===== src/rtl/pa_clic_arb.sv =====
// pa_clic_arb: CLIC interrupt arbiter ahead of the RTU interrupt-judge stage.
// Define PA_CLIC_ARB_EDGE_TRIG_EN to enable per-source edge triggering.
module pa_clic_arb #(
   parameter int INT_NUM = 16
) (
   input  logic               forever_cpuclk,
   input  logic               cpurst_b,
   input  logic [INT_NUM-1:0] pad_clic_int_src,
   input  logic               cfg_wen,
   input  logic [5:0]         cfg_idx,
   input  logic [1:0]         cfg_field,
   input  logic [7:0]         cfg_wdata,
   output logic [7:0]         cfg_rdata,
   input  logic [11:0]        cpu_clic_curid,
   input  logic               cpu_clic_int_exit,
   output logic [11:0]        clic_cpu_int_id,
   output logic [7:0]         clic_cpu_int_il,
   output logic [1:0]         clic_cpu_int_priv,
   output logic               clic_cpu_int_hv
);

   typedef enum logic {ARB, HOLD} state_t;

   state_t state, state_nxt;

   logic [INT_NUM-1:0]      ie;
   logic [INT_NUM-1:0]      ip;
   logic [INT_NUM-1:0]      ip_nxt;
   logic [INT_NUM-1:0]      hv;
   logic [INT_NUM-1:0]      trig;
   logic [INT_NUM-1:0][7:0] ctl;
   logic [INT_NUM-1:0]      sel;

   logic [11:0] best_id;
   logic [7:0]  best_il;
   logic        best_hv;

   logic [11:0] id_nxt;
   logic [7:0]  il_nxt;
   logic [1:0]  priv_nxt;
   logic        hv_nxt;

   always_comb begin
      for (int k = 0; k < INT_NUM; k++) begin
         sel[k] = (cfg_idx == 6'(k));
      end
   end

`ifdef PA_CLIC_ARB_EDGE_TRIG_EN
   logic [INT_NUM-1:0] src_f;

   always_ff @(posedge forever_cpuclk or negedge cpurst_b) begin
      if (!cpurst_b) begin
         src_f <= '0;
         trig  <= '0;
      end else begin
         src_f <= pad_clic_int_src;
         for (int k = 0; k < INT_NUM; k++) begin
            if (cfg_wen && sel[k] && cfg_field == 2'd1) begin
               trig[k] <= cfg_wdata[0];
            end
         end
      end
   end

   // cfg write beats a new edge, which beats the exit clear
   always_comb begin
      for (int k = 0; k < INT_NUM; k++) begin
         ip_nxt[k] = pad_clic_int_src[k];
         if (trig[k]) begin
            ip_nxt[k] = ip[k];
            if (cpu_clic_int_exit && cpu_clic_curid == 12'(k)) begin
               ip_nxt[k] = 1'b0;
            end
            if (pad_clic_int_src[k] && !src_f[k]) begin
               ip_nxt[k] = 1'b1;
            end
            if (cfg_wen && sel[k] && cfg_field == 2'd3) begin
               ip_nxt[k] = cfg_wdata[0];
            end
         end
      end
   end
`else
   logic unused_curid;

   assign unused_curid = ^cpu_clic_curid;
   assign trig         = '0;

   always_comb begin
      ip_nxt = pad_clic_int_src;
   end
`endif

   always_ff @(posedge forever_cpuclk or negedge cpurst_b) begin
      if (!cpurst_b) begin
         ie  <= '0;
         ip  <= '0;
         hv  <= '0;
         ctl <= '0;
      end else begin
         ip <= ip_nxt;
         for (int k = 0; k < INT_NUM; k++) begin
            if (cfg_wen && sel[k]) begin
               unique case (cfg_field)
                  2'd0:    ie[k]  <= cfg_wdata[0];
                  2'd1:    hv[k]  <= cfg_wdata[1];
                  2'd2:    ctl[k] <= cfg_wdata;
                  default: ;
               endcase
            end
         end
      end
   end

   always_comb begin
      cfg_rdata = '0;
      for (int k = 0; k < INT_NUM; k++) begin
         if (sel[k]) begin
            unique case (cfg_field)
               2'd0:    cfg_rdata = {7'd0, ie[k]};
               2'd1:    cfg_rdata = {6'd0, hv[k], trig[k]};
               2'd2:    cfg_rdata = ctl[k];
               default: cfg_rdata = {7'd0, ip[k]};
            endcase
         end
      end
   end

   // ascending scan with >= lets the higher id win a ctl tie
   always_comb begin
      best_id = '0;
      best_il = '0;
      best_hv = 1'b0;
      for (int k = 0; k < INT_NUM; k++) begin
         if (ip[k] && ie[k] && ctl[k] != 8'd0
             && ctl[k] >= best_il) begin
            best_id = 12'(k);
            best_il = ctl[k];
            best_hv = hv[k];
         end
      end
   end

   always_comb begin
      state_nxt = state;
      id_nxt    = best_id;
      il_nxt    = best_il;
      priv_nxt  = (best_il != 8'd0) ? 2'b11 : 2'b00;
      hv_nxt    = best_hv;
      unique case (state)
         ARB: begin
            if (cpu_clic_int_exit) begin
               state_nxt = HOLD;
               id_nxt    = '0;
               il_nxt    = '0;
               priv_nxt  = '0;
               hv_nxt    = 1'b0;
            end
         end
         HOLD: begin
            if (cpu_clic_int_exit) begin
               id_nxt   = '0;
               il_nxt   = '0;
               priv_nxt = '0;
               hv_nxt   = 1'b0;
            end else begin
               state_nxt = ARB;
            end
         end
         default: state_nxt = ARB;
      endcase
   end

   always_ff @(posedge forever_cpuclk or negedge cpurst_b) begin
      if (!cpurst_b) begin
         state             <= ARB;
         clic_cpu_int_id   <= '0;
         clic_cpu_int_il   <= '0;
         clic_cpu_int_priv <= '0;
         clic_cpu_int_hv   <= 1'b0;
      end else begin
         state             <= state_nxt;
         clic_cpu_int_id   <= id_nxt;
         clic_cpu_int_il   <= il_nxt;
         clic_cpu_int_priv <= priv_nxt;
         clic_cpu_int_hv   <= hv_nxt;
      end
   end

endmodule

===== config.mk =====
export PLATFORM = ihp-sg13g2
export DESIGN_NAME = pa_clic_arb
export DESIGN_NICKNAME = d
export VERILOG_FILES = /design/src/rtl/pa_clic_arb.sv
export SDC_FILE = /design/constraint.sdc
export NUM_CORES = 1
export LEC_CHECK = 0
export BUFFER_PORTS_ARGS = -buffer_cell sg13g2_buf_4
export CAP_MARGIN = 10
export CORE_UTILIZATION = 35
export DETAILED_ROUTE_END_ITERATION = 10
export GPL_ROUTABILITY_DRIVEN = 0
export PLACE_DENSITY = 0.57
export SLEW_MARGIN = 10
export SYNTH_ARGS = -nofsm -noshare
export SYNTH_HDL_FRONTEND = slang
export SYNTH_SLANG_ARGS = --single-unit

===== constraint.sdc =====
create_clock -name forever_cpuclk -period 10.55 [get_ports forever_cpuclk]
set_input_delay 1.5825 -clock forever_cpuclk [delete_from_list [all_inputs] [get_ports forever_cpuclk]]
set_output_delay 1.5825 -clock forever_cpuclk [all_outputs]
set_load 0.02 [all_outputs]

==> results of run 1 <==
[layout by cell type, fill, tap and decap left out, types with 3 or more instances in the layout]
cell type	Yosys	final
nand4_1	39	39
and3_2	5	5
a22oi_1	113	113
buf_2	35	42
a221oi_1	46	46
nor4_2	6	15
or2_1	27	26
nor2_1	141	135
nor3_2	1	5
buf_1	222	497
dfrbpq_2	0	5
a21oi_2	10	19
nand2b_1	38	38
nand3b_1	11	11
nand3_1	69	69
and2_1	45	43
nor3_1	47	43
a21oi_1	100	91
buf_4	23	65
tielo	1	8
nor4_1	45	36
mux2_2	8	9
nor2b_1	24	23
o21ai_1	214	214
or3_1	11	10
dfrbpq_1	190	185
mux2_1	177	176
or4_1	11	11
a21o_1	31	31
buf_16	2	49
a21o_2	3	3
nand2_1	238	236
and4_1	7	7
buf_8	30	14
inv_1	116	118
nor2_2	5	11
and3_1	20	20
[flip-flops by register name, summed over array words and instances, names as in the netlist]
| name | cells |
|---|---|
| ie | 16 |
| ctl | 128 |
| clic_cpu_int_priv | 1 |
| hv | 16 |
| ip | 16 |
| clic_cpu_int_hv | 1 |
| clic_cpu_int_il | 8 |
| clic_cpu_int_id | 4 |
[cell families (layout without fill, tap and decap cells)]
| family | count (synthesis) | in the layout | share of synthesized area (%) |
|---|---|---|---|
| flops | 190 | 190 | 32.4 |
| buf+inv | 431 | 788 | 12.9 |
| simple gates | 792 | 792 | 24.4 |
| other cells | 1 | 8 | 0.0252 |
| compound gates | 517 | 517 | 18.5 |
| mux | 185 | 185 | 11.7 |
[area by class of cell]
cell class	instances	area (um2)
fillers	5111	47600
multi-input cells	1494	15900
flip-flops and latches	190	9320
repair buffers	618	5260
clock buffers	49	2220
inverters	119	660
tie cells	8	58.1
clock inverters	2	10.9
[repair_timing]
item / CTS / global route
setup buffers: 52 / 18
setup endpoints to repair: 13 / 13
gates resized for setup: 59 / 20
endpoints found under the hold margin: 0 / 0
pin swaps: 75 / 51
[layer usage]
layer	up-vias	wire [um]
Metal1	8191	-
Metal2	8103	39400
Metal3	910	37900
Metal4	34	6140
Metal5	-	300
[worst max-delay path by stage]
stage,startpoint,end,slack (ns)
6_report,ctl[13],clic_cpu_int_il[1],-0.50
2_1_floorplan,ctl[13],clic_cpu_int_il[0],0.31
4_1_cts,ctl[11],clic_cpu_int_il[3],-0.18
3_3_place_gp,ctl[13],clic_cpu_int_il[1],-0.44
5_1_grt,ctl[13],clic_cpu_int_il[3],-1.30
3_5_place_dp,ctl[10],clic_cpu_int_il[0],-0.73
[per-stage QoR]
stage / setup TNS, ns / power [mW]
after floorplan: 0 / 1.36
after global placement: -4.49 / 1.52
after detailed placement: -7.90 / 1.52
after CTS: -1.75 / 2.49
after global routing: -15.57 / 2.59
final: -5.47 / 2.51
[power breakdown]
part | internal (mW) | switching [mW] | total, mW
clock network | 0.673 | 0.278 | 0.954
registers | 1.01 | 0.0486 | 1.06
logic | 0.219 | 0.275 | 0.494
[critical path, delay by kind of cell (launching register included)]
| kind | cells | cell delay [ns] |
|---|---|---|
| buffers and inverters | 22 | 2.36 |
| multiplexers | 6 | 1.12 |
| AND/OR/NAND/NOR | 23 | 3.26 |
| flip-flops | 1 | 0.20 |
| AO/OA/AOI/OAI | 30 | 3.96 |
==> impl_metrics.toml, run 1 <==
[route]
ant_nets = 0
initialDrtViolationCount = 1129
avgRoutedWirePerCell_um = 33.7
wirelength_um = 83600
viasPerCell = 6.95
dr.pass1.iters = 5
routed-via-count = 17200
drc = 0

[timing]
rsz0062_at_grt = "true"
slew-limit-headroom_pct = 73.8
fin_crit_sh_pct = 105
drv_fanout = 1
period_needed_ns = 11.05
setup_violations = 12
fmax_mhz = 90.5
slew_violations = 0
clock_skew_ns = 0.0123
holdWs_ns = 0.334
hold_violations = 0
layout_setup_ws_ns = -0.504
worst_slew_pin_slew_ns = 0.658

[clock_tree]
clockBufferDepth = 3
hold_buffers = 0
htreeDepth = 5
clk_latency_ns = 0.30
cts_root_buffer = "buf_16"
clk_pin_slew_ns = 0.02
cts.sinks = 190
cts_tree = "done"
numCtsBuffers = 49

[critical_path]
cp.arrival_ns = 11.23
crit_path_top_delay_cell = "a221oi_1"
timing.rr.start = "ctl[13]"
cp_data_required_time_ns = 10.73
critPathMaxFanout = 8
crit_path_start_kind = "flop"
path_class = "reg -> reg"
critPathCaptureType = "flop"
r2r-end = "clic_cpu_int_il[1]"
r2r_slack_ns = -0.50
slowest_delay_ns = 0.28
reg2regPathDepth = 81

[synth]
ys_warn_count = 1
synth_seq_area_share_pct = 32.4
yosys-top-cells-count = "nand2_1, buf_1, o21ai_1, dfrbpq_1, mux2_1"
syn_avg_cell_area_um2 = 13.6
synth_seq_cells = 190
synth_cell_types = 40
synth_top_cell_by_area = "dfrbpq_1"
syn_area_um2 = 28800
yosys.area.top_type_share_pct = 32.4
synth.most_common_cell = "nand2_1"
synth_cells = 2116
synthFlopType = "dfrbpq_1"
synth_area_leaders = "dfrbpq_1, mux2_1, o21ai_1"

[grt]
use_metal2_pct = 24.8
grt_max_degree = 17
use_metal3_pct = 17.0
grt.busiest_layer = "Metal2"
gr-usage-all-layers_pct = 10.4
antenna_found_initial = 0
grt_overflow = 0
grt_pass1_vias = 16400
grt_pass1_wl_um = 123000
grt_use_metal4_pct = 0.622

[outcome]
status = "finished, violations left"
violations = "fanout limit, setup timing"

[die]
die_w_um = 322
fp.dieH_um = 322
die_area_um2 = 103000
io_pins = 79
tapCellCount = 0
core_um2 = 81100
fp-row-count = 75
initial_core_util_pct = 35.5

[pwr]
leakage_nw = 3160
vdd.ir_drop.worst_mv = 3.24
power.density_nw_per_um2 = 74.9

[layout]
finalInstanceArea_um2 = 33500
antenna_cells = 0
final_util_pct = 41.3
syn_to_final_growth_pct = 16.4
finalNetCount = 2528
finalNonFillerCells = 2480
layout-drive-gt1-share_pct = 10.2

[hold_path]
hp-class = "reg -> reg"
hold_end = "ie[1]"
hold_start = "ie[1]"
hold_depth = 1

[place]
dp.cells = 2361
dp_hpwl_um = 66200
place_ws_ns = -0.732
place_area_um2 = 30300
port-buffer-count = 58

[flow_run]
cap_violations = 0
No activity file was read; power rests on OpenSTA's default activity.
==> inputs of run 2 (changes only) <==
Settings changed: BUFFER_PORTS_ARGS -buffer_cell sg13g2_buf_4 to unset, CELL_PAD_IN_SITES_DETAIL_PLACEMENT set to 1, CELL_PAD_IN_SITES_GLOBAL_PLACEMENT set to 1, DONT_BUFFER_PORTS set to 1, PLACE_DENSITY 0.57 to 0.67.
==> run 2 against run 1 <==
Effect of this change: the flow still finishes with violations (fanout limit, setup timing); critical path depth is 5 higher; non-clock buffer count is 120 lower; clock skew down 0.0029 ns; worst hold slack lost 0.019 ns; maximum frequency shrank 2.0%; largest power group unchanged.
==> impl_metrics.toml, run 2 (synthesis gave the netlist of run 1 again) <==
[critical_path]
cp_data_required_time_ns = 10.72
r2r_slack_ns = -0.73
path_class = "reg -> reg"
critPathMaxFanout = 8
crit_path_start_kind = "flop"
crit_path_top_delay_cell = "a221oi_1"
cp_common_cell = "a221oi_1"
cp.arrival_ns = 11.45
timing.rr.start = "ctl[11]"
reg2regPathDepth = 86
slowest_delay_ns = 0.25
critPathCaptureType = "flop"
r2r-end = "clic_cpu_int_id[1]"

[timing]
hold_violations = 0
fin_crit_sh_pct = 107
worst_slew_pin_slew_ns = 0.817
slew_violations = 0
clock_skew_ns = 0.00936
fin_tns_setup_ns = -8.20
rsz0062_at_grt = "true"
period_needed_ns = 11.28
fmax_mhz = 88.7
slew-limit-headroom_pct = 67.4
setup_violations = 12
layout_setup_ws_ns = -0.728
drv_fanout = 1

[clock_tree]
clk_pin_slew_ns = 0.02
cts_root_buffer = "buf_16"
clk_latency_ns = 0.30
cts_tree = "done"
htreeDepth = 5
numCtsBuffers = 49
cts.sinks = 190
clockBufferDepth = 3

[route]
ant_nets = 0
wirelength_um = 89600
routed-via-count = 17000
viasPerCell = 7.18
drc = 0
dr.pass1.iters = 5
avgRoutedWirePerCell_um = 38.0
initialDrtViolationCount = 1295

[die]
fp-row-count = 75
initial_core_util_pct = 35.5
fp.dieH_um = 322
die_w_um = 322
tapCellCount = 0
io_pins = 79
die_area_um2 = 103000
core_um2 = 81100

[pwr]
vdd.ir_drop.worst_mv = 2.57
leakage_nw = 2990
power.density_nw_per_um2 = 77.4

[place]
place_ws_ns = -0.728
dp.cells = 2213
dp_hpwl_um = 66100
port-buffer-count = 0
place_area_um2 = 28800

[layout]
finalNonFillerCells = 2360
layout-drive-gt1-share_pct = 8.86
largest-register = "ctl"
final_cell_mix = "buf_1, nand2_1, o21ai_1"
antenna_cells = 0
largest_register_ffs = 128
finalInstanceArea_um2 = 32300
final_common_cell = "buf_1"
finalNetCount = 2408
syn_to_final_growth_pct = 12.2

[grt]
grt_pass1_vias = 16700
grt_max_degree = 191
antenna_found_initial = 0
grt_overflow = 0
grt_pass1_wl_um = 131000
gr-usage-all-layers_pct = 11.1

[outcome]
violations = "fanout limit, setup timing"
status = "finished, violations left"

[flow_run]
cap_violations = 0

[hold_path]
hold_depth = 1
hp-class = "reg -> reg"
hold_end = "ctl[58]"
hold_start = "ctl[58]"
-- run 2: final cells by class --
class,instances,area (um2)
clock buffers,49,2220
inverters,119,660
clock inverters,2,10.9
repair buffers,498,4040
fillers,5916,48800
flip-flops and latches,190,9310
multi-input cells,1494,16000
tie cells,8,58.1
-- run 2: power by group --
part	switching, mW	internal, mW
clock network	0.291	0.674
logic	0.256	0.208
registers	0.0561	1.01
-- run 2: through the flow --
stage,hold slack (ns),utilization (%),power [mW]
after floorplan,0.292,-,1.36
after global placement,0.308,35.6,1.47
after detailed placement,0.312,35.6,1.48
after CTS,0.319,39.2,2.47
after global routing,0.337,39.8,2.57
final,0.315,39.8,2.50
-- run 2: metal layers --
layer	routed length (um)	part of all wire (%)	track usage [%]	vias up
Metal1	-	-	-	7947
Metal2	44700	50	27.1	8247
Metal5	230	0.26	0	-
Metal4	5430	6.1	0.758	30
Metal3	39300	44	17.6	731
-- run 2: worst max-delay path: cells and delay by family (launching register included) --
family	cells	cell delay, ns
AOI/OAI and AO/OA	29	3.97
and+or+nand+nor	27	3.35
buffers and inverters	26	2.75
muxes	4	0.85
DFF	1	0.19
-- run 2: what timing repair did --
item | 4_1_cts | 5_1_grt
endpoints found under the setup margin | 12 | 13
gates resized for setup | 53 | 37
setup buffers | 62 | 42
pin swaps | 67 | 66
cloned | 0 | 0
hold buffers | 0 | 0
-- run 2: how the worst max path moves through the flow --
stage	from	to	slack, ns	cells after the start
after floorplan	ctl[13]	clic_cpu_int_il[0]	0.31	85
after global placement	ctl[10]	clic_cpu_int_il[2]	-0.27	77
after detailed placement	ctl[11]	clic_cpu_int_il[2]	-0.73	78
after CTS	ctl[13]	clic_cpu_int_hv	-0.28	81
after global routing	ip[0]	clic_cpu_int_id[3]	-1.40	81
final	ctl[11]	clic_cpu_int_id[1]	-0.73	86
